The PDK used here is ASAP7 with modified .lib files: the timing, capacitance and power values were changed, while the .lef, .gds and wire RC files are unchanged. All results below are for the modified .lib, and differ from what the original PDK gives.

`src/rtl/mem_bus_arbiter.sv`:
```
// Arbitrates three cache-side requesters (ICache read, DCache read, DCache write)
// onto one downstream memory port, one transaction at a time.
module mem_bus_arbiter #(
    parameter int LEN_W        = 8,
    parameter int STARVE_LIMIT = 4
) (
    input  logic             clk,
    input  logic             reset,

    input  logic             ird_req,
    input  logic [31:0]      ird_addr,
    input  logic [LEN_W-1:0] ird_len,
    output logic             ird_gnt,
    output logic             ird_rvalid,
    output logic [31:0]      ird_rdata,
    output logic             ird_rlast,

    input  logic             drd_req,
    input  logic [31:0]      drd_addr,
    input  logic [LEN_W-1:0] drd_len,
    output logic             drd_gnt,
    output logic             drd_rvalid,
    output logic [31:0]      drd_rdata,
    output logic             drd_rlast,

    input  logic             dwr_req,
    input  logic [31:0]      dwr_addr,
    input  logic [LEN_W-1:0] dwr_len,
    output logic             dwr_gnt,
    input  logic             dwr_wvalid,
    input  logic [31:0]      dwr_wdata,
    output logic             dwr_wready,
    output logic             dwr_done,

    output logic             mem_req,
    output logic             mem_wr,
    output logic [31:0]      mem_addr,
    output logic [LEN_W-1:0] mem_len,
    input  logic             mem_ack,
    input  logic             mem_rvalid,
    input  logic [31:0]      mem_rdata,
    input  logic             mem_rlast,
    output logic             mem_wvalid,
    output logic [31:0]      mem_wdata,
    output logic             mem_wlast,
    input  logic             mem_wready,
    input  logic             mem_bvalid,

    output logic             busy,
    output logic [2:0]       dbg_state,
    output logic [1:0]       dbg_owner,
    output logic [2:0]       dbg_starve_cnt
);

    // Handshakes: a beat transfers on a cycle where valid and ready are both high;
    // valid never depends on ready, and read beats are forwarded without backpressure.
    typedef enum logic [2:0] {
        IDLE  = 3'd0,
        ADDR  = 3'd1,
        RDATA = 3'd2,
        WDATA = 3'd3,
        WRESP = 3'd4
    } state_t;

    localparam logic [1:0] OWN_IRD = 2'd0;
    localparam logic [1:0] OWN_DRD = 2'd1;
    localparam logic [1:0] OWN_DWR = 2'd2;

    state_t             state_q, state_d;
    logic [1:0]         owner_q, owner_d;
    logic [LEN_W-1:0]   beat_q, beat_d;
    logic [LEN_W-1:0]   len_q, len_d;
    logic [2:0]         starve_q, starve_d;

    logic [31:0]        sel_addr;
    logic [LEN_W-1:0]   sel_len;
    logic               ird_starved;
    logic [2:0]         starve_inc;

    always_ff @(posedge clk or negedge reset) begin
        if (!reset) begin
            state_q  <= IDLE;
            owner_q  <= OWN_IRD;
            beat_q   <= '0;
            len_q    <= '0;
            starve_q <= '0;
        end else begin
            state_q  <= state_d;
            owner_q  <= owner_d;
            beat_q   <= beat_d;
            len_q    <= len_d;
            starve_q <= starve_d;
        end
    end

    always_comb begin
        case (owner_q)
            OWN_DWR: begin sel_addr = dwr_addr; sel_len = dwr_len; end
            OWN_DRD: begin sel_addr = drd_addr; sel_len = drd_len; end
            default: begin sel_addr = ird_addr; sel_len = ird_len; end
        endcase
    end

    assign ird_starved = ird_req && ({29'd0, starve_q} >= 32'(STARVE_LIMIT));
    // Saturates so a long run of data-side traffic cannot wrap the counter back to 0.
    assign starve_inc  = (ird_req && (starve_q != 3'd7)) ? starve_q + 3'd1 : starve_q;

    always_comb begin
        state_d    = state_q;
        owner_d    = owner_q;
        beat_d     = beat_q;
        len_d      = len_q;
        starve_d   = starve_q;
        ird_gnt    = 1'b0;
        drd_gnt    = 1'b0;
        dwr_gnt    = 1'b0;
        ird_rvalid = 1'b0;
        ird_rdata  = '0;
        ird_rlast  = 1'b0;
        drd_rvalid = 1'b0;
        drd_rdata  = '0;
        drd_rlast  = 1'b0;
        dwr_wready = 1'b0;
        dwr_done   = 1'b0;
        mem_req    = 1'b0;
        mem_wr     = 1'b0;
        mem_addr   = '0;
        mem_len    = '0;
        mem_wvalid = 1'b0;
        mem_wdata  = '0;
        mem_wlast  = 1'b0;

        case (state_q)
            IDLE: begin
                if (ird_req || drd_req || dwr_req) begin
                    state_d = ADDR;
                    if (ird_starved) begin
                        owner_d  = OWN_IRD;
                        starve_d = '0;
                    end else if (dwr_req) begin
                        owner_d  = OWN_DWR;
                        starve_d = starve_inc;
                    end else if (drd_req) begin
                        owner_d  = OWN_DRD;
                        starve_d = starve_inc;
                    end else begin
                        owner_d  = OWN_IRD;
                        starve_d = '0;
                    end
                end
            end

            ADDR: begin
                mem_req  = 1'b1;
                mem_wr   = (owner_q == OWN_DWR);
                mem_addr = sel_addr;
                mem_len  = sel_len;
                if (mem_ack) begin
                    beat_d = '0;
                    len_d  = sel_len;
                    case (owner_q)
                        OWN_DWR: dwr_gnt = 1'b1;
                        OWN_DRD: drd_gnt = 1'b1;
                        default: ird_gnt = 1'b1;
                    endcase
                    state_d = (owner_q == OWN_DWR) ? WDATA : RDATA;
                end
            end

            RDATA: begin
                if (owner_q == OWN_DRD) begin
                    drd_rvalid = mem_rvalid;
                    drd_rdata  = mem_rdata;
                    drd_rlast  = mem_rlast;
                end else begin
                    ird_rvalid = mem_rvalid;
                    ird_rdata  = mem_rdata;
                    ird_rlast  = mem_rlast;
                end
                if (mem_rvalid && mem_rlast) begin
                    state_d = IDLE;
                end
            end

            WDATA: begin
                mem_wvalid = dwr_wvalid;
                mem_wdata  = dwr_wdata;
                dwr_wready = mem_wready;
                mem_wlast  = (beat_q == len_q);
                if (dwr_wvalid && mem_wready) begin
                    beat_d = beat_q + LEN_W'(1);
                    if (beat_q == len_q) begin
                        state_d = WRESP;
                    end
                end
            end

            WRESP: begin
                if (mem_bvalid) begin
                    dwr_done = 1'b1;
                    state_d  = IDLE;
                end
            end

            default: state_d = IDLE;
        endcase
    end

    assign busy           = (state_q != IDLE);
    assign dbg_state      = state_q;
    assign dbg_owner      = owner_q;
    assign dbg_starve_cnt = starve_q;

endmodule

```
`config.mk`:
```
export PLATFORM = asap7
export DESIGN_NAME = mem_bus_arbiter
export DESIGN_NICKNAME = d
export VERILOG_FILES = /design/src/rtl/mem_bus_arbiter.sv
export SDC_FILE = /design/constraint.sdc
export NUM_CORES = 1
export LEC_CHECK = 0
export BUFFER_PORTS_ARGS = -buffer_cell BUFx2_ASAP7_75t_R
export CAP_MARGIN = 25
export CORE_MARGIN = 0.75
export CORE_UTILIZATION = 44
export CORNER = TC
export CTS_BUF_LIST = BUFx8_ASAP7_75t_R
export CTS_CLUSTER_SIZE = 12
export DETAILED_ROUTE_END_ITERATION = 16
export GPL_ROUTABILITY_DRIVEN = 0
export GPL_TIMING_DRIVEN = 0
export PLACE_DENSITY = 0.85
export SLEW_MARGIN = 10
export SYNTH_ARGS = -nofsm -noshare
export SYNTH_HDL_FRONTEND = slang
export SYNTH_SLANG_ARGS = --single-unit
export TC_NLDM_LIB_FILES = /design/modified/asap7sc7p5t_AO_RVT_TT_nldm_211120.lib /design/modified/asap7sc7p5t_INVBUF_RVT_TT_nldm_220122.lib /design/modified/asap7sc7p5t_OA_RVT_TT_nldm_211120.lib /design/modified/asap7sc7p5t_SIMPLE_RVT_TT_nldm_211120.lib /design/modified/asap7sc7p5t_SEQ_RVT_TT_nldm_220123.lib
```
`constraint.sdc`:
```
# times in ps, capacitances in fF
create_clock -name clk -period 350 [get_ports clk]
set_clock_uncertainty 15 [all_clocks]
set_input_delay 52.5 -clock clk [delete_from_list [all_inputs] [get_ports clk]]
set_output_delay 52.5 -clock clk [all_outputs]
set_load 5 [all_outputs]
```
`asap7_excerpts/config.mk`:
```
# From asap7/config.mk (excerpt)
# The design's config.mk overrides what is set with ?=.
export DONT_USE_CELLS          = *x1p*_ASAP7* *xp*_ASAP7*
export DONT_USE_CELLS          += SDF* ICG*
export MIN_ROUTING_LAYER       ?= M2
export MIN_CLK_ROUTING_LAYER   ?= M4
export MAX_ROUTING_LAYER       ?= M7
```
`asap7_excerpts/tech.lef`:
```
# From asap7/lef/asap7_tech_1x_201209.lef (excerpt)
LAYER M2
  TYPE ROUTING ;
  DIRECTION HORIZONTAL ;
  WIDTH 0.018 ;
  PITCH 0.045 0.036 ;
END M2
LAYER M3
  TYPE ROUTING ;
  DIRECTION VERTICAL ;
  PITCH 0.036 ;
  WIDTH 0.018 ;
END M3
LAYER M4
  TYPE ROUTING ;
  DIRECTION HORIZONTAL ;
  PITCH 0.048 ;
  WIDTH 0.024 ;
END M4
LAYER M5
  TYPE ROUTING ;
  DIRECTION VERTICAL ;
  PITCH 0.048 ;
  WIDTH 0.024 ;
END M5
LAYER M6
  TYPE ROUTING ;
  DIRECTION HORIZONTAL ;
  PITCH 0.064 ;
  WIDTH 0.032 ;
END M6
LAYER M7
  TYPE ROUTING ;
  DIRECTION VERTICAL ;
  PITCH 0.064 ;
  WIDTH 0.032 ;
  TYPE ROUTING ;
  DIRECTION VERTICAL ;
END M7
# From asap7/lef/asap7sc7p5t_28_R_1x_220121a.lef (excerpt)
SITE asap7sc7p5t
  CLASS CORE ;
  SIZE 0.054 BY 0.270 ;
END asap7sc7p5t
```
`asap7_excerpts/setRC.tcl`:
```
# From asap7/setRC.tcl (excerpt)
# kohm/um and fF/um, for estimates until the routed wires are extracted.
set_layer_rc -layer M2 -resistance 4.62311E-02 -capacitance 1.84542E-01
set_layer_rc -layer M3 -resistance 3.63251E-02 -capacitance 1.53955E-01
set_layer_rc -layer M4 -resistance 2.03083E-02 -capacitance 1.89434E-01
set_layer_rc -layer M5 -resistance 1.93005E-02 -capacitance 1.71593E-01
set_layer_rc -layer M6 -resistance 1.18619E-02 -capacitance 1.76146E-01
set_layer_rc -layer M7 -resistance 1.25311E-02 -capacitance 1.47030E-01
set_wire_rc -signal -resistance 3.23151E-02 -capacitance 1.73323E-01
set_wire_rc -clock -resistance 5.13971E-02 -capacitance 1.44549E-01
```
`asap7_excerpts/modified/cells.lib`:
```
/* modified .lib (not the original values) */
/* Excerpt of the modified library that the flow read. It holds, for a selection of cell families,
   the type with the most total area after synthesis (run 1). It also covers part of the worst setup
   path after layout (run 1). Some of that path's arcs have their delay table, with only the index
   points near the path's slews and loads. Further tables are examples, with their first few index
   points only. Units and nominal conditions, the same in each file, are given once. Other cells,
   attributes and tables are omitted. */
/* /design/modified/asap7sc7p5t_AO_RVT_TT_nldm_211120.lib (modified) */
library (asap7sc7p5t_AO_RVT_TT_nldm_211120) {
  delay_model : table_lookup;
  capacitive_load_unit (1,ff);
  leakage_power_unit : "1pW";
  time_unit : "1ps";
  voltage_unit : "1V";
  input_threshold_pct_fall : 50;
  input_threshold_pct_rise : 50;
  nom_voltage : 0.7;
  output_threshold_pct_fall : 50;
  output_threshold_pct_rise : 50;
  slew_lower_threshold_pct_fall : 10;
  slew_lower_threshold_pct_rise : 10;
  slew_upper_threshold_pct_fall : 90;
  slew_upper_threshold_pct_rise : 90;
  lu_table_template (delay_template_7x7_x1) {
    variable_1 : input_net_transition;
    variable_2 : total_output_net_capacitance;
  }
  power_lut_template (power_template_7x7_x1) {
    variable_1 : input_transition_time;
    variable_2 : total_output_net_capacitance;
  }
  cell (AO21x1_ASAP7_75t_R) {
    area : 0.08748;
    leakage_power () {
      value : 291.199;
    }
    pin (Y) {
      direction : output;
      function : "(A1 * A2) + (B)";
      max_capacitance : 46.08;
      timing () {
        related_pin : "A1";
        timing_sense : positive_unate;
        timing_type : combinational;
        cell_rise (delay_template_7x7_x1) {
          index_1 ("5, 10");
          index_2 ("0.72, 1.44, 2.88");
          values ( \
            "12.1165, 14.4947, 18.816", \
            "12.9216, 15.2986, 19.616" \
          );
        }
      }
      internal_power () {
        related_pin : "B";
        when : "(!A1 * !A2)";
        rise_power (power_template_7x7_x1) {
          index_1 ("5, 10");
          index_2 ("0.72, 1.44, 2.88");
          values ( \
            "0.110168, 0.114587, 0.118205", \
            "0.105634, 0.109803, 0.113554" \
          );
        }
      }
    }
    pin (A1) {
      direction : input;
      capacitance : 0.522663;
      rise_capacitance : 0.522663;
      fall_capacitance : 0.51463;
    }
    pin (A2) {
      direction : input;
      capacitance : 0.535819;
      rise_capacitance : 0.535819;
      fall_capacitance : 0.535433;
    }
    pin (B) {
      direction : input;
      capacitance : 0.536493;
      rise_capacitance : 0.530639;
      fall_capacitance : 0.536493;
    }
  }
}
/* /design/modified/asap7sc7p5t_INVBUF_RVT_TT_nldm_220122.lib (modified) */
library (asap7sc7p5t_INVBUF_RVT_TT_nldm_211120) {
  lu_table_template (delay_template_7x7_x1) {
    variable_1 : input_net_transition;
    variable_2 : total_output_net_capacitance;
  }
  cell (BUFx2_ASAP7_75t_R) {
    area : 0.0729;
    leakage_power () {
      value : 229.196;
    }
    pin (Y) {
      direction : output;
      function : "A";
      max_capacitance : 92.16;
    }
    pin (A) {
      direction : input;
      capacitance : 0.55565;
      rise_capacitance : 0.55565;
      fall_capacitance : 0.555599;
    }
  }
  cell (BUFx6f_ASAP7_75t_R) {
    area : 0.1458;
    pin (Y) {
      direction : output;
      function : "A";
      max_capacitance : 184.32;
      timing () {
        related_pin : "A";
        timing_sense : positive_unate;
        timing_type : combinational;
        cell_rise (delay_template_7x7_x1) {
          index_1 ("10, 20, 40, 80");
          index_2 ("2.88, 5.76, 11.52");
          values ( \
            "19.3755, 22.227, 27.2521", \
            "23.2761, 26.116, 31.1203", \
            "29.1582, 32.085, 37.1443", \
            "37.1786, 40.2428, 45.3901" \
          );
        }
      }
    }
    pin (A) {
      direction : input;
      capacitance : 1.25098;
      rise_capacitance : 1.24976;
      fall_capacitance : 1.25098;
    }
  }
  cell (INVx1_ASAP7_75t_R) {
    area : 0.04374;
    leakage_power () {
      value : 67.5296;
    }
    pin (Y) {
      direction : output;
      function : "!A";
      max_capacitance : 46.08;
    }
    pin (A) {
      direction : input;
      capacitance : 0.750113;
      rise_capacitance : 0.750113;
      fall_capacitance : 0.749773;
    }
  }
  cell (INVx4_ASAP7_75t_R) {
    area : 0.08748;
    pin (Y) {
      direction : output;
      function : "!A";
      max_capacitance : 184.32;
      timing () {
        related_pin : "A";
        timing_sense : negative_unate;
        timing_type : combinational;
        cell_fall (delay_template_7x7_x1) {
          index_1 ("10, 20, 40, 80");
          index_2 ("2.88, 5.76, 11.52");
          values ( \
            "4.95378, 6.65127, 9.81121", \
            "6.49057, 8.75094, 12.23", \
            "8.50069, 11.6614, 16.3422", \
            "11.0662, 15.441, 21.9388" \
          );
        }
      }
    }
    pin (A) {
      direction : input;
      capacitance : 2.8271;
      rise_capacitance : 2.82668;
      fall_capacitance : 2.8271;
    }
  }
}
/* /design/modified/asap7sc7p5t_OA_RVT_TT_nldm_211120.lib (modified) */
library (asap7sc7p5t_OA_RVT_TT_nldm_211120) {
  lu_table_template (delay_template_7x7_x1) {
    variable_1 : input_net_transition;
    variable_2 : total_output_net_capacitance;
  }
  cell (OA211x2_ASAP7_75t_R) {
    area : 0.11664;
    leakage_power () {
      value : 274.112;
    }
    pin (Y) {
      direction : output;
      function : "(A1 * B * C) + (A2 * B * C)";
      max_capacitance : 92.16;
      timing () {
        related_pin : "A1";
        timing_sense : positive_unate;
        timing_type : combinational;
        cell_rise (delay_template_7x7_x1) {
          index_1 ("5, 10, 20");
          index_2 ("1.44, 2.88");
          values ( \
            "28.6541, 33.2143", \
            "30.1888, 34.7547", \
            "33.56, 38.1094" \
          );
        }
      }
    }
    pin (A1) {
      direction : input;
      capacitance : 0.439283;
      rise_capacitance : 0.434811;
      fall_capacitance : 0.439283;
    }
    pin (A2) {
      direction : input;
      capacitance : 0.465217;
      rise_capacitance : 0.464986;
      fall_capacitance : 0.465217;
    }
    pin (B) {
      direction : input;
      capacitance : 0.354431;
      rise_capacitance : 0.354431;
      fall_capacitance : 0.348794;
    }
    pin (C) {
      direction : input;
      capacitance : 0.364009;
      rise_capacitance : 0.364009;
      fall_capacitance : 0.35627;
    }
  }
}
/* /design/modified/asap7sc7p5t_SIMPLE_RVT_TT_nldm_211120.lib (modified) */
library (asap7sc7p5t_SIMPLE_RVT_TT_nldm_211120) {
  lu_table_template (delay_template_7x7_x1) {
    variable_1 : input_net_transition;
    variable_2 : total_output_net_capacitance;
  }
  power_lut_template (power_template_7x7_x1) {
    variable_1 : input_transition_time;
    variable_2 : total_output_net_capacitance;
  }
  cell (AND2x2_ASAP7_75t_R) {
    area : 0.08748;
    leakage_power () {
      value : 257.632;
    }
    pin (Y) {
      direction : output;
      function : "(A * B)";
      max_capacitance : 92.16;
      timing () {
        related_pin : "B";
        timing_sense : positive_unate;
        timing_type : combinational;
        cell_rise (delay_template_7x7_x1) {
          index_1 ("5, 10, 20");
          index_2 ("1.44, 2.88");
          values ( \
            "16.6732, 19.7797", \
            "18.0961, 21.1968", \
            "20.7175, 23.7953" \
          );
        }
      }
      internal_power () {
        related_pin : "B";
        rise_power (power_template_7x7_x1) {
          index_1 ("5, 10");
          index_2 ("1.44, 2.88, 5.76");
          values ( \
            "0.141829, 0.148249, 0.154824", \
            "0.139089, 0.14544, 0.152165" \
          );
        }
      }
    }
    pin (A) {
      direction : input;
      capacitance : 0.565491;
      rise_capacitance : 0.565491;
      fall_capacitance : 0.550021;
    }
    pin (B) {
      direction : input;
      capacitance : 0.615797;
      rise_capacitance : 0.615449;
      fall_capacitance : 0.615797;
    }
  }
  cell (AND4x2_ASAP7_75t_R) {
    area : 0.11664;
    pin (Y) {
      direction : output;
      function : "(A * B * C * D)";
      max_capacitance : 92.16;
      timing () {
        related_pin : "B";
        timing_sense : positive_unate;
        timing_type : combinational;
        cell_rise (delay_template_7x7_x1) {
          index_1 ("5, 10, 20, 40");
          index_2 ("11.52, 23.04");
          values ( \
            "51.3595, 71.7561", \
            "52.3059, 72.7047", \
            "54.1901, 74.5914", \
            "58.2235, 78.6381" \
          );
        }
      }
    }
    pin (A) {
      direction : input;
      capacitance : 0.695099;
      rise_capacitance : 0.693967;
      fall_capacitance : 0.695099;
    }
    pin (B) {
      direction : input;
      capacitance : 0.644851;
      rise_capacitance : 0.644851;
      fall_capacitance : 0.63206;
    }
    pin (C) {
      direction : input;
      capacitance : 0.641959;
      rise_capacitance : 0.641959;
      fall_capacitance : 0.627628;
    }
    pin (D) {
      direction : input;
      capacitance : 0.662005;
      rise_capacitance : 0.662005;
      fall_capacitance : 0.64716;
    }
  }
  cell (NAND2x1_ASAP7_75t_R) {
    area : 0.08748;
    leakage_power () {
      value : 176.085;
    }
    pin (Y) {
      direction : output;
      function : "(!A) + (!B)";
      max_capacitance : 46.08;
    }
    pin (A) {
      direction : input;
      capacitance : 1.26743;
      rise_capacitance : 1.26743;
      fall_capacitance : 1.22108;
    }
    pin (B) {
      direction : input;
      capacitance : 1.26762;
      rise_capacitance : 1.26572;
      fall_capacitance : 1.26762;
    }
  }
  cell (NAND2x2_ASAP7_75t_R) {
    area : 0.1458;
    pin (Y) {
      direction : output;
      function : "(!A) + (!B)";
      max_capacitance : 92.16;
      timing () {
        related_pin : "B";
        timing_sense : negative_unate;
        timing_type : combinational;
        cell_rise (delay_template_7x7_x1) {
          index_1 ("5, 10, 20");
          index_2 ("1.44, 2.88, 5.76");
          values ( \
            "8.38729, 11.4047, 17.2298", \
            "10.0891, 13.0788, 18.838", \
            "13.1818, 16.5809, 22.3454" \
          );
        }
      }
    }
    pin (A) {
      direction : input;
      capacitance : 2.46022;
      rise_capacitance : 2.46022;
      fall_capacitance : 2.36485;
    }
    pin (B) {
      direction : input;
      capacitance : 2.61059;
      rise_capacitance : 2.60882;
      fall_capacitance : 2.61059;
    }
  }
  cell (NOR2x1_ASAP7_75t_R) {
    area : 0.08748;
    leakage_power () {
      value : 161.664;
    }
    pin (Y) {
      direction : output;
      function : "(!A * !B)";
      max_capacitance : 46.08;
      timing () {
        related_pin : "A";
        timing_sense : negative_unate;
        timing_type : combinational;
        cell_rise (delay_template_7x7_x1) {
          index_1 ("5, 10, 20");
          index_2 ("0.72, 1.44, 2.88");
          values ( \
            "9.4011, 12.243, 17.8417", \
            "10.9242, 13.7885, 19.4163", \
            "13.3423, 16.5296, 22.1876" \
          );
        }
      }
    }
    pin (A) {
      direction : input;
      capacitance : 0.981333;
      rise_capacitance : 0.944468;
      fall_capacitance : 0.981333;
    }
    pin (B) {
      direction : input;
      capacitance : 0.996836;
      rise_capacitance : 0.996836;
      fall_capacitance : 0.994416;
    }
  }
  cell (OR2x2_ASAP7_75t_R) {
    area : 0.08748;
    leakage_power () {
      value : 354.439;
    }
    pin (Y) {
      direction : output;
      function : "(A) + (B)";
      max_capacitance : 92.16;
      timing () {
        related_pin : "A";
        timing_sense : positive_unate;
        timing_type : combinational;
        cell_rise (delay_template_7x7_x1) {
          index_1 ("5, 10, 20");
          index_2 ("1.44, 2.88, 5.76");
          values ( \
            "16.8211, 19.8883, 25.3751", \
            "18.425, 21.5067, 26.996", \
            "21.4864, 24.5283, 30.0154" \
          );
        }
      }
    }
    pin (A) {
      direction : input;
      capacitance : 0.668866;
      rise_capacitance : 0.654005;
      fall_capacitance : 0.668866;
    }
    pin (B) {
      direction : input;
      capacitance : 0.687408;
      rise_capacitance : 0.687408;
      fall_capacitance : 0.685818;
    }
  }
  cell (TIEHIx1_ASAP7_75t_R) {
    area : 0.04374;
    leakage_power () {
      value : 2.04302;
    }
    pin (H) {
      direction : output;
      function : "1";
    }
  }
  cell (XNOR2x2_ASAP7_75t_R) {
    area : 0.16038;
    leakage_power () {
      value : 288.575;
    }
    pin (Y) {
      direction : output;
      function : "(A * B) + (!A * !B)";
      max_capacitance : 92.16;
      timing () {
        related_pin : "A";
        timing_sense : positive_unate;
        timing_type : combinational;
        when : "B";
        cell_rise (delay_template_7x7_x1) {
          index_1 ("5, 10");
          index_2 ("1.44, 2.88");
          values ( \
            "24.1316, 28.2042", \
            "25.404, 29.476" \
          );
        }
      }
    }
    pin (A) {
      direction : input;
      capacitance : 0.943475;
      rise_capacitance : 0.939341;
      fall_capacitance : 0.943475;
    }
    pin (B) {
      direction : input;
      capacitance : 0.912138;
      rise_capacitance : 0.912138;
      fall_capacitance : 0.810697;
    }
  }
}
/* /design/modified/asap7sc7p5t_SEQ_RVT_TT_nldm_220123.lib (modified) */
library (asap7sc7p5t_SEQ_RVT_TT_nldm_220123) {
  lu_table_template (delay_template_7x7) {
    variable_1 : input_net_transition;
    variable_2 : total_output_net_capacitance;
  }
  power_lut_template (passive_power_template_7x1) {
    variable_1 : input_transition_time;
  }
  cell (DFFASRHQNx1_ASAP7_75t_R) {
    area : 0.37908;
    leakage_power () {
      value : 554.026;
    }
    pin (QN) {
      direction : output;
      function : "IQN";
      max_capacitance : 46.08;
      timing () {
        related_pin : "CLK";
        timing_sense : non_unate;
        timing_type : rising_edge;
        cell_rise (delay_template_7x7) {
          index_1 ("20, 40");
          index_2 ("1.44, 2.88, 5.76, 11.52");
          values ( \
            "43.7135, 49.7667, 59.7799, 77.0322", \
            "47.6634, 53.7243, 63.7403, 80.9755" \
          );
        }
      }
    }
    pin (CLK) {
      direction : input;
      capacitance : 0.481415;
      rise_capacitance : 0.481415;
      fall_capacitance : 0.47954;
      internal_power () {
        when : "(!D * !RESETN * !SETN * !QN)";
        rise_power (passive_power_template_7x1) {
          index_1 ("5, 10, 20");
          values ( \
            "0.224292, 0.221851, 0.217752" \
          );
        }
      }
    }
    pin (D) {
      direction : input;
      capacitance : 0.584146;
      rise_capacitance : 0.584146;
      fall_capacitance : 0.581105;
    }
    pin (RESETN) {
      direction : input;
      capacitance : 0.769382;
      rise_capacitance : 0.769382;
      fall_capacitance : 0.766817;
    }
    pin (SETN) {
      direction : input;
      capacitance : 1.12263;
      rise_capacitance : 1.12033;
      fall_capacitance : 1.12263;
    }
    ff (IQN,IQNN) {
      clear : "!SETN";
      clocked_on : "CLK";
      next_state : "!D";
      preset : "!RESETN";
    }
  }
}
```
Results with the modified .lib:
# The excerpt's cells in the synthesized netlist (run 1)
[synth_cells_by_type] cell_type="AND2x2" n=180 total_area_um2=15.746
[synth_cells_by_type] cell_type="DFFASRHQNx1" n=24 total_area_um2=9.098
[synth_cells_by_type] cell_type="AO21x1" n=86 total_area_um2=7.523
[synth_cells_by_type] cell_type="OA211x2" n=42 total_area_um2=4.899
[synth_cells_by_type] cell_type="BUFx2" n=59 total_area_um2=4.301
[synth_cells_by_type] cell_type="OR2x2" n=33 total_area_um2=2.887
[synth_cells_by_type] cell_type="NAND2x1" n=21 total_area_um2=1.837
[synth_cells_by_type] cell_type="NOR2x1" n=21 total_area_um2=1.837
[synth_cells_by_type] cell_type="XNOR2x2" n=9 total_area_um2=1.443
[synth_cells_by_type] cell_type="INVx1" n=19 total_area_um2=0.831
[synth_cells_by_type] cell_type="BUFx6f" n=4 total_area_um2=0.583
[synth_cells_by_type] cell_type="AND4x2" n=1 total_area_um2=0.117
[synth_cells_by_type] cell_type="INVx4" n=1 total_area_um2=0.087
[synth_cells_by_type] cell_type="TIEHIx1" n=1 total_area_um2=0.044
[synth_cells_by_type] cell_type="types not in the excerpt (19)" n=74 total_area_um2=7.669
[synth_cells_by_type] cell_type="all cells" n=575 total_area_um2=58.903

# Slew, load and delay along the final worst setup path (run 1)
# Loads are pin plus wire capacitance. Wire resistance can move a delay away from a plain table lookup.
[layout_launch] path_type="reg2out" launch_clk_at_ps=55.1
[layout_path_arcs] cell_type="DFFASRHQNx1" arc="CLK->QN" edge_in_out="rise->rise" input_wire_delay_ps=0.0 input_slew_ps=20.1 fanout=2 load_fF=3.27 arc_delay_ps=50.9 t_out_ps=106.1
[layout_path_arcs] cell_type="BUFx6f" arc="A->Y" edge_in_out="rise->rise" input_wire_delay_ps=0.5 input_slew_ps=30.9 fanout=5 load_fF=8.17 arc_delay_ps=30.9 t_out_ps=137.4
[layout_path_arcs] cell_type="INVx4" arc="A->Y" edge_in_out="rise->fall" input_wire_delay_ps=1.4 input_slew_ps=21.2 fanout=6 load_fF=6.44 arc_delay_ps=9.1 t_out_ps=147.9
[layout_path_arcs] cell_type="BUFx12f" arc="A->Y" edge_in_out="fall->fall" input_wire_delay_ps=0.4 input_slew_ps=11.1 fanout=6 load_fF=7.92 arc_delay_ps=22.6 t_out_ps=170.9
[layout_path_arcs] cell_type="NAND2x2" arc="B->Y" edge_in_out="fall->rise" input_wire_delay_ps=1.2 input_slew_ps=12.6 fanout=2 load_fF=1.36 arc_delay_ps=10.7 t_out_ps=182.8
[layout_path_arcs] cell_type="AND4x2" arc="B->Y" edge_in_out="rise->rise" input_wire_delay_ps=0.1 input_slew_ps=17.6 fanout=8 load_fF=11.69 arc_delay_ps=52.9 t_out_ps=235.7
[layout_path_arcs] cell_type="BUFx6f" arc="A->Y" edge_in_out="rise->rise" input_wire_delay_ps=2.4 input_slew_ps=55.4 fanout=5 load_fF=6.25 arc_delay_ps=35.3 t_out_ps=273.4
[layout_path_arcs] cell_type="AND2x2" arc="B->Y" edge_in_out="rise->rise" input_wire_delay_ps=0.4 input_slew_ps=18.0 fanout=1 load_fF=1.63 arc_delay_ps=20.5 t_out_ps=294.4
[layout_path_arcs] cell_type="BUFx6f" arc="A->Y" edge_in_out="rise->rise" input_wire_delay_ps=0.2 input_slew_ps=11.0 fanout=1 load_fF=5.13 arc_delay_ps=21.8 t_out_ps=316.4
[layout_capture] t_arrival_ps=316.8 t_required_ps=282.5 path_slack_ps=-34.3

Results with the modified .lib:
==> results_dict.tcl, run 1 <==
set metrics [dict create \
    die_w_um 13.1 \
    min_period_over_period_pct 110 \
    syn_area_per_cell_um2 0.102 \
    regArea_um2 9.10 \
    power_density_nw_per_um2 16300 \
    overflow 0 \
    multi_input_area_um2 44.6 \
    clkTransAtPathRegs_ps 20 \
    setup_viol 106 \
    rows 42 \
    hold_ws_ps 10.5 \
    synth.ff_latch_count 24 \
    path_buf_inv 5 \
    cts_buffers 3 \
    initial_core_util_pct 44.9 \
    cts_hold_buf 0 \
    die_area_um2 171 \
    async_reset_ff_share_pct 100 \
    path_class "reg -> out" \
    ir_drop_mv 5.06 \
    regToRegStartpoint "dbg_state[1]" \
    p_total_uw 1630 \
    clkSinkCount 24 \
    worstMarginPinSlew_ps 129 \
    slew_viol_final 0 \
    final_layout_size_suffix_gt1_share_pct 75.6 \
    boundaryPins 353 \
    synth_seq_area_share_pct 15.4 \
    critPathArrivalTime_ps 317 \
    die_h_um 13.1 \
    rsz0062_at_grt "yes" \
    clockBufferDepth 2 \
    drt-initial-drc-count 121 \
    cts_tree "built" \
    ys.flop_type "DFFASRHQNx1" \
    layout_common_cells "BUFx2, AND2x2, BUFx6f" \
    crit_start "dbg_owner[0]" \
    antenna_left 0 \
    grt_first_pass_wirelength_um 3070 \
    cp-start-kind "flip-flop" \
    cpMaxStageDelayCell "AND4x2" \
    cts_root_buf "BUFx8" \
    clk_latency_ps 55 \
    vias 6916 \
    portBuffers 352 \
    hp-class "in -> reg" \
    track_usage_pct 14.2 \
    setup_ws_ps -34.3 \
    critical_path.max_stage_delay_ps 53 \
    path_cells "BUFx6f, INVx4, BUFx12f, NAND2x2, AND4x2, BUFx6f, AND2x2, BUFx6f" \
    place_hpwl_um 1700 \
    syn_inst 575 \
    final_nets 1163 \
    routed_wl_um 2280 \
    end_kind "output pin" \
    first_pass_iters 4 \
    min-delay-start "dwr_req" \
    fmax_mhz 2600 \
    finalHoldViolations 0 \
    viasPerCell 6.59 \
    crit_family "buffers and inverters" \
    drc_errors 0 \
    diodes 0 \
    ys_warn_count 1 \
    status "complete, but fails checks" \
    cts_htree_levels 1 \
    violations "negative setup slack" \
    core-area_um2 131 \
    fill_cells 682 \
    cp_common_cell "BUFx6f" \
    final_common_cell "BUFx2" \
    cp.required_ps 283 \
    p_leak_uw 0.208 \
    relSlewSlack_pct 59.6 \
    place_ws_ps 9.51 \
    syn_area_um2 58.9 \
    grt_pass1_vias 6408 \
    synth_cell_types 33 \
    grt_start_max_net_pins 25 \
    path_max_fanout 8 \
    wl_per_cell_um 2.18 \
    cap_violations 0 \
    finalCriticalPeriod_ps 384 \
    areaGrowthSynthToFinish_pct 70.1 \
]
[metrics by stage]
| step | setup TNS (ps) | util (%) | cell area [µm²] | cells |
|---|---|---|---|---|
| floorplan | 0 | - | 59.9 | 598 |
| global placement | 0 | 67.2 | 88.0 | 1034 |
| detailed placement | 0 | 67.2 | 88.0 | 1034 |
| CTS | -2618 | 72.2 | 94.6 | 1044 |
| global route | -3425 | 76.5 | 100 | 1050 |
| finish | -2717 | 76.5 | 100 | 1050 |
[Yosys cell counts (5+ instances only)]
| library cell | n | area share [%] |
|---|---|---|
| AND2x2 | 180 | 27 |
| AO21x1 | 86 | 13 |
| BUFx2 | 59 | 7.3 |
| OA211x2 | 42 | 8.3 |
| OR2x2 | 33 | 4.9 |
| DFFASRHQNx1 | 24 | 15 |
| NAND2x1 | 21 | 3.1 |
| NOR2x1 | 21 | 3.1 |
| INVx1 | 19 | 1.4 |
| BUFx3 | 17 | 2.5 |
| XNOR2x2 | 9 | 2.5 |
| AOI21x1 | 8 | 1.6 |
| OA21x2 | 8 | 1.4 |
| AND3x1 | 7 | 1.0 |
| OR3x1 | 6 | 0.89 |
| OAI21x1 | 5 | 0.99 |
[worst paths after layout]
| kind | end | slack (ps) | cells past startpoint |
|---|---|---|---|
| max in group asynchronous | dbg_state[2] | 280 | 1 |
| worst max-delay path | ird_rdata[25] | -34 | 8 |
| min in group asynchronous | len_q[6] | 13 | 1 |
| worst max register to register | beat_q[3] | 88 | 6 |
| worst min register to register | beat_q[5] | 41 | 1 |
| worst min-delay path | dbg_owner[1] | 11 | 2 |
[registers in the layout, summed over array words and instances, names as in the netlist]
name,cells
beat_q,8
len_q,8
dbg_starve_cnt,3
dbg_state,3
dbg_owner,2
[cell type report]
type	count	share of cell area (%)
buffer	79	8.05
clock buffer	3	0.524
inverter	22	1.08
timing repair buffer	367	33.3
sequential	24	9.08
tap	84	2.44
multi-input combinational	447	44.5
tie	24	1.05
[per-layer routing]
metal / global-route usage, % / vias to the layer above / routed length, µm
M7: 0 / - / 14
M2: 25.6 / 3383 / 653
M5: 4.52 / 8 / 144
M4: 9.27 / 183 / 386
M6: 0 / 6 / 3
M3: 29.8 / 712 / 1080
M1: - / 2624 / -
[cells by family after synthesis]
family,synth area share (%)
XOR/XNOR,2.75
flip-flops,15.4
buffers and inverters,12.8
AND/OR/NAND/NOR,42.2
AO/OA/AOI/OAI,26.7
other,0.0743
[where the power goes]
group / internal [µW] / total [µW] / switching [µW]
combinational: 671 / 1460 / 793
clock: 21.1 / 45.7 / 24.6
sequential: 94.9 / 122 / 27.2
[timing repair]
action	in CTS	in global routing
cloned	6	2
setup endpoints to repair	143	123
setup buffers	3	4
hold endpoints to repair	0	0
pin swaps	2	27
resized for setup	215	151
[worst reg2reg max path, delay by kind of cell (launching register included)]
family / cells / stage delay (ps)
AND/OR/NAND/NOR: 2 / 74
buffers and inverters: 2 / 65
AO/OA/AOI/OAI: 2 / 50
flip-flops: 1 / 45
Note: power is estimated with default switching activity, not from simulation.
==> run 2: changes to the inputs <==
--- a/config.mk
+++ b/config.mk
@@ -7,6 +7,7 @@
 export LEC_CHECK = 0
 export BUFFER_PORTS_ARGS = -buffer_cell BUFx2_ASAP7_75t_R
 export CAP_MARGIN = 25
+export CORE_ASPECT_RATIO = 1.2
 export CORE_MARGIN = 0.75
 export CORE_UTILIZATION = 44
 export CORNER = TC
@@ -16,7 +17,7 @@
 export GPL_ROUTABILITY_DRIVEN = 0
 export GPL_TIMING_DRIVEN = 0
 export PLACE_DENSITY = 0.85
-export SLEW_MARGIN = 10
+export SLEW_MARGIN = 20
 export SYNTH_ARGS = -nofsm -noshare
 export SYNTH_HDL_FRONTEND = slang
 export SYNTH_SLANG_ARGS = --single-unit
Results with the modified .lib:
==> run 2 against run 1 <==
Against the previous run: the flow still finishes with violations (negative setup slack); sequential power hardly changed; fmax decreased by 1.1%; non-clock buffer count is 1 higher; die area about the same; total power shrank 0.87%; clock power up 10%; highest routed layer is now M5.
==> results_dict.tcl, run 2 (synthesized netlist as in run 1, its figures left out) <==
set metrics [dict create \
    rsz0062_at_grt "yes" \
    holdPathStages 2 \
    antenna_left 0 \
    end_kind "output pin" \
    final_layout_size_suffix_gt1_share_pct 75.5 \
    overflow 0 \
    critical_path.max_stage_delay_ps 53 \
    die_area_um2 171 \
    gr-max-usage-layer "M3" \
    cp_common_cell "BUFx6f" \
    final_nets 1164 \
    drt-initial-drc-count 89 \
    final_common_cell "BUFx2" \
    cts_buffers 3 \
    r2r_cells 6 \
    min_period_over_period_pct 111 \
    grt_start_max_net_pins 25 \
    setup_viol 106 \
    grt_first_pass_wirelength_um 3060 \
    cap_violations 0 \
    relSlewSlack_pct 59.0 \
    drc_errors 0 \
    track_usage_pct 13.7 \
    dr_wl_m3_um 1050 \
    die_w_um 12.1 \
    routed_wl_um 2160 \
    vias 6671 \
    use_m2_pct 25.2 \
    fmax_mhz 2570 \
    status "complete, but fails checks" \
    min-delay-start "dwr_req" \
    clkSinkCount 24 \
    finalCriticalPeriod_ps 388 \
    clockBufferDepth 2 \
    dp.cells 1042 \
    clk_latency_ps 57 \
    cpMaxStageDelayCell "AND4x2" \
    hp-class "in -> reg" \
    wl_m4_um 338 \
    finalHoldViolations 0 \
    clkTransAtPathRegs_ps 21 \
    layout_common_cells "BUFx2, AND2x2, AO21x1" \
    path_class "reg -> out" \
    initial_core_util_pct 45.0 \
    p_total_uw 1620 \
    regToRegStartpoint "beat_q[1]" \
    die_h_um 14.2 \
    areaGrowthSynthToFinish_pct 64.3 \
    p_leak_uw 0.186 \
    worst_r2r_endpoint "beat_q[7]" \
    worstMarginPinSlew_ps 131 \
    viasPerCell 6.29 \
    path_max_fanout 8 \
    critPathArrivalTime_ps 321 \
    path_cells "BUFx6f, INVx4, BUFx12f, NAND2x2, AND4x2, BUFx6f, AND2x2, BUFx6f" \
    largest_registers "beat_q: 8 flops, len_q: 8 flops" \
    fin_cells 1060 \
    violations "negative setup slack" \
    first_pass_iters 4 \
    core-area_um2 131 \
    final_core_util_pct 74.0 \
    power_density_nw_per_um2 16700 \
    grtUsagem3_pct 28.9 \
    cp.required_ps 283 \
    cts_tree "built" \
    place_hpwl_um 1690 \
    cts_htree_levels 1 \
    cp-start-kind "flip-flop" \
    slew_viol_final 0 \
    ir_drop_mv 7.47 \
    boundaryPins 353 \
    path_buf_inv 5 \
    rows 46 \
    min_to "dbg_owner[1]" \
    grt_pass1_vias 6264 \
    diodes 0 \
    setup_ws_ps -38.4 \
    cp.depth 8 \
    crit_family "buffers and inverters" \
    drt-m2-wl_um 651 \
    cts_root_buf "BUFx8" \
    rrSetupSlack_ps 84 \
    portBuffers 352 \
    wl_per_cell_um 2.04 \
    use_m4_pct 8.64 \
]
run 2: changes by cell type in the layout (fill, tap and decap cells not counted), sizes merged:
cell / delta
INV: +1
BUF: +1
run 2: stage by stage:
step / setup TNS, ps / cell area, µm² / setup slack, ps / hold slack [ps]
6_report: -3341 / 96.8 / -38.4 / 10.2
5_1_grt: -4188 / 96.8 / -45.8 / 8.64
4_1_cts: -3318 / 92.0 / -37.9 / 9.61
3_5_place_dp: 0 / 88.3 / 5.75 / 39.3
3_3_place_gp: 0 / 88.3 / 2.92 / 39.6
2_1_floorplan: 0 / 59.9 / 51.5 / 22.5
run 2: worst max path at each step:
stage | start | to
after floorplan | dbg_state[0] | mem_wr
final | dbg_owner[0] | ird_rdata[18]
after global placement | dbg_owner[0] | mem_len[6]
after detailed placement | dbg_owner[0] | mem_len[6]
after global routing | dbg_owner[0] | ird_rdata[13]
after CTS | dbg_owner[0] | mem_addr[7]
run 2: worst register-to-register path, stage by stage, from the launching register on:
cell	delay [ps]
DFFASRHQNx1	50
BUFx3	31
OR4x1	45
OR3x1	37
OR4x1	41
XNOR2x1	26
NOR2x1	11
run 2: repair_timing:
item | CTS | global route
cloned | 4 | 4
setup endpoints to repair | 143 | 139
pin swaps | 2 | 14
resized for setup | 111 | 127
hold buffers | 0 | 0
setup buffers | 2 | 5
run 2: final cells by class:
cell class / instances / area (µm²)
tie cells: 24 / 1.05
inverters: 22 / 1.08
clock buffers: 3 / 0.525
clock inverters: 1 / 0.0729
plain buffers: 80 / 8.02
fillers: 670 / 34.0
multi-input cells: 447 / 43.9
repair buffers: 367 / 30.3
well taps: 92 / 2.68
flip-flops and latches: 24 / 9.10
run 2: per-layer routing:
metal	up-vias	part of all wire [%]
M1	2627	-
M3	558	48
M6	0	0
M2	3349	30
M5	0	5.7
M7	-	0
M4	137	16
run 2: power breakdown:
part	internal [µW]	total [µW]	switching [µW]
clock network	22.0	50.4	28.4
registers	94.8	120	25.0
logic	661	1450	786
==> run 3: changes to the inputs <==
--- a/config.mk
+++ b/config.mk
@@ -9,14 +9,14 @@
 export CAP_MARGIN = 25
 export CORE_ASPECT_RATIO = 1.2
 export CORE_MARGIN = 0.75
-export CORE_UTILIZATION = 44
+export CORE_UTILIZATION = 47
 export CORNER = TC
 export CTS_BUF_LIST = BUFx8_ASAP7_75t_R
 export CTS_CLUSTER_SIZE = 12
 export DETAILED_ROUTE_END_ITERATION = 16
 export GPL_ROUTABILITY_DRIVEN = 0
 export GPL_TIMING_DRIVEN = 0
-export PLACE_DENSITY = 0.85
+export PLACE_DENSITY = 0.9
 export SLEW_MARGIN = 20
 export SYNTH_ARGS = -nofsm -noshare
 export SYNTH_HDL_FRONTEND = slang
==> constraint.sdc (replaced) <==
# times in ps, capacitances in fF
create_clock -name clk -period 500 [get_ports clk]
set_clock_uncertainty 15 [all_clocks]
set_input_delay 75 -clock clk [delete_from_list [all_inputs] [get_ports clk]]
set_output_delay 75 -clock clk [all_outputs]
set_load 5 [all_outputs]
Results with the modified .lib:
==> run 3 against run 2 <==
Against the previous run: the flow now finishes without violations; combinational power decreased by 37%; utilization decreased by 2.4 points; non-clock buffer count decreased by 14; cell count decreased by 1.5%; count of clock-buffer cells in the layout unchanged.
==> results_dict.tcl, run 3 (synthesized netlist as in run 1, its figures left out) <==
set metrics [dict create \
    final_common_cell "BUFx2" \
    drt-initial-drc-count 72 \
    fin_tns_setup_ps 0 \
    p_comb_share_pct 88.4 \
    cts_buffers 3 \
    min-delay-start "dwr_req" \
    worstMarginPinSlew_ps 131 \
    ir_drop_mv 4.53 \
    setup_viol 0 \
    hp-class "in -> reg" \
    crit_start "dbg_owner[0]" \
    vias 6355 \
    holdPathStages 2 \
    dp.cells 1040 \
    final_core_util_pct 71.6 \
    grt_start_max_net_pins 25 \
    r2r_cells 7 \
    cts_root_buf "BUFx8" \
    initial_core_util_pct 47.5 \
    use_m4_pct 8.53 \
    cts_tree "built" \
    viasPerCell 6.09 \
    overflow 0 \
    critical_path.max_stage_delay_ps 46 \
    clockBufferDepth 2 \
    cp-start-kind "flip-flop" \
    regToRegStartpoint "dbg_owner[0]" \
    critPathArrivalTime_ps 340 \
    power_density_nw_per_um2 11600 \
    path_buf_inv 5 \
    grt_pass1_vias 6273 \
    fill_cells 702 \
    final_nets 1150 \
    status "completed" \
    p_total_uw 1030 \
    path_max_fanout 10 \
    die_w_um 11.7 \
    slew_viol_final 0 \
    grtUsagem3_pct 29.3 \
    place_hpwl_um 1670 \
    path_class "reg -> out" \
    setup_ws_ps 70.2 \
    fmax_mhz 2330 \
    cap_violations 0 \
    power.share.switching_pct 53.9 \
    cp.required_ps 410 \
    track_usage_pct 13.8 \
    cts_hold_buf 0 \
    layout_common_cells "BUFx2, AND2x2, AO21x1" \
    clk_latency_ps 57 \
    fin_cells 1044 \
    die_area_um2 161 \
    first_pass_iters 4 \
    rows 45 \
    use_m2_pct 25.1 \
    cp.depth 8 \
    routed_wl_um 1890 \
    finalCriticalPeriod_ps 430 \
    relSlewSlack_pct 59.1 \
    min_period_over_period_pct 86.0 \
    antenna_left 0 \
    rsz0062_at_grt "no" \
    grt_first_pass_wirelength_um 2920 \
    cts_resized 0 \
    portBuffers 352 \
    clkSinkCount 24 \
    largest_registers "beat_q: 8 flops, len_q: 8 flops" \
    gr-max-usage-layer "M3" \
    place_ws_ps 135 \
    cpMaxStageDelayCell "DFFASRHQNx1" \
    areaGrowthSynthToFinish_pct 50.7 \
    finalHoldViolations 0 \
    drc_errors 0 \
    power.switching_uw 558 \
    diodes 0 \
    final_layout_size_suffix_gt1_share_pct 74.8 \
    clkTransAtPathRegs_ps 21 \
    clkPwrFrac_pct 3.4 \
    p_leak_uw 0.153 \
    intPower_uw 477 \
    seq_power_share_pct 8.2 \
    core-area_um2 124 \
    path_cells "BUFx4f, BUFx3, BUFx3, BUFx2, AO21x1, AOI21x1, AND2x2, BUFx2" \
    die_h_um 13.8 \
    crit_family "buffers and inverters" \
    cts_htree_levels 1 \
    boundaryPins 353 \
    wl_per_cell_um 1.81 \
    end_kind "output pin" \
    cts_setup_buffers 0 \
]
[run 3: per-stage QoR]
stage | area, µm² | hold WS (ps)
2_1_floorplan | 59.9 | 36.8
3_3_place_gp | 88.2 | 39.1
3_5_place_dp | 88.2 | 38.6
4_1_cts | 88.8 | 31.8
5_1_grt | 88.8 | 31.4
6_report | 88.8 | 32.4
[run 3: per-layer routing]
metal / wire length (µm) / up-vias / share of wire, %
M5: 98 / 0 / 5.2
M2: 572 / 3050 / 30
M7: 0 / - / 0
M4: 333 / 138 / 18
M3: 890 / 568 / 47
M6: 0 / 0 / 0
M1: - / 2599 / -
[run 3: layout make-up]
cell class	count	area, µm²	share of cell area [%]
tie cells	24	1.05	1.18
clock inverters	1	0.0729	0.0821
repair buffers	352	25.7	28.9
well taps	90	2.62	2.96
multi-input cells	447	42.2	47.6
inverters	22	1.05	1.18
flip-flops and latches	24	9.10	10.2
plain buffers	81	6.49	7.31
clock buffers	3	0.525	0.591
[run 3: worst paths after layout]
path	slack, ps	endpoint
max reg2reg	227	len_q[0]
min	32	dbg_owner[1]
max in group asynchronous	408	dbg_owner[0]
max	70	mem_len[4]
min reg2reg	40	dbg_starve_cnt[1]
min in group asynchronous	36	beat_q[7]
[run 3: worst register-to-register path, delay by kind of cell (launching register included)]
kind,cells,stage delay [ps]
flops,1,46
compound gates,3,48
buf+inv,4,154
[run 3: power by group through the flow]
| stage | logic, µW | clock network (µW) | registers (µW) |
|---|---|---|---|
| 3_5_place_dp | 915 | 0 | 85.5 |
| 3_3_place_gp | 909 | 0 | 85.2 |
| 5_1_grt | 950 | 36.7 | 86.2 |
| 2_1_floorplan | 734 | 0 | 83.0 |
| 4_1_cts | 916 | 35.2 | 84.7 |
| 6_report | 914 | 35.1 | 84.8 |
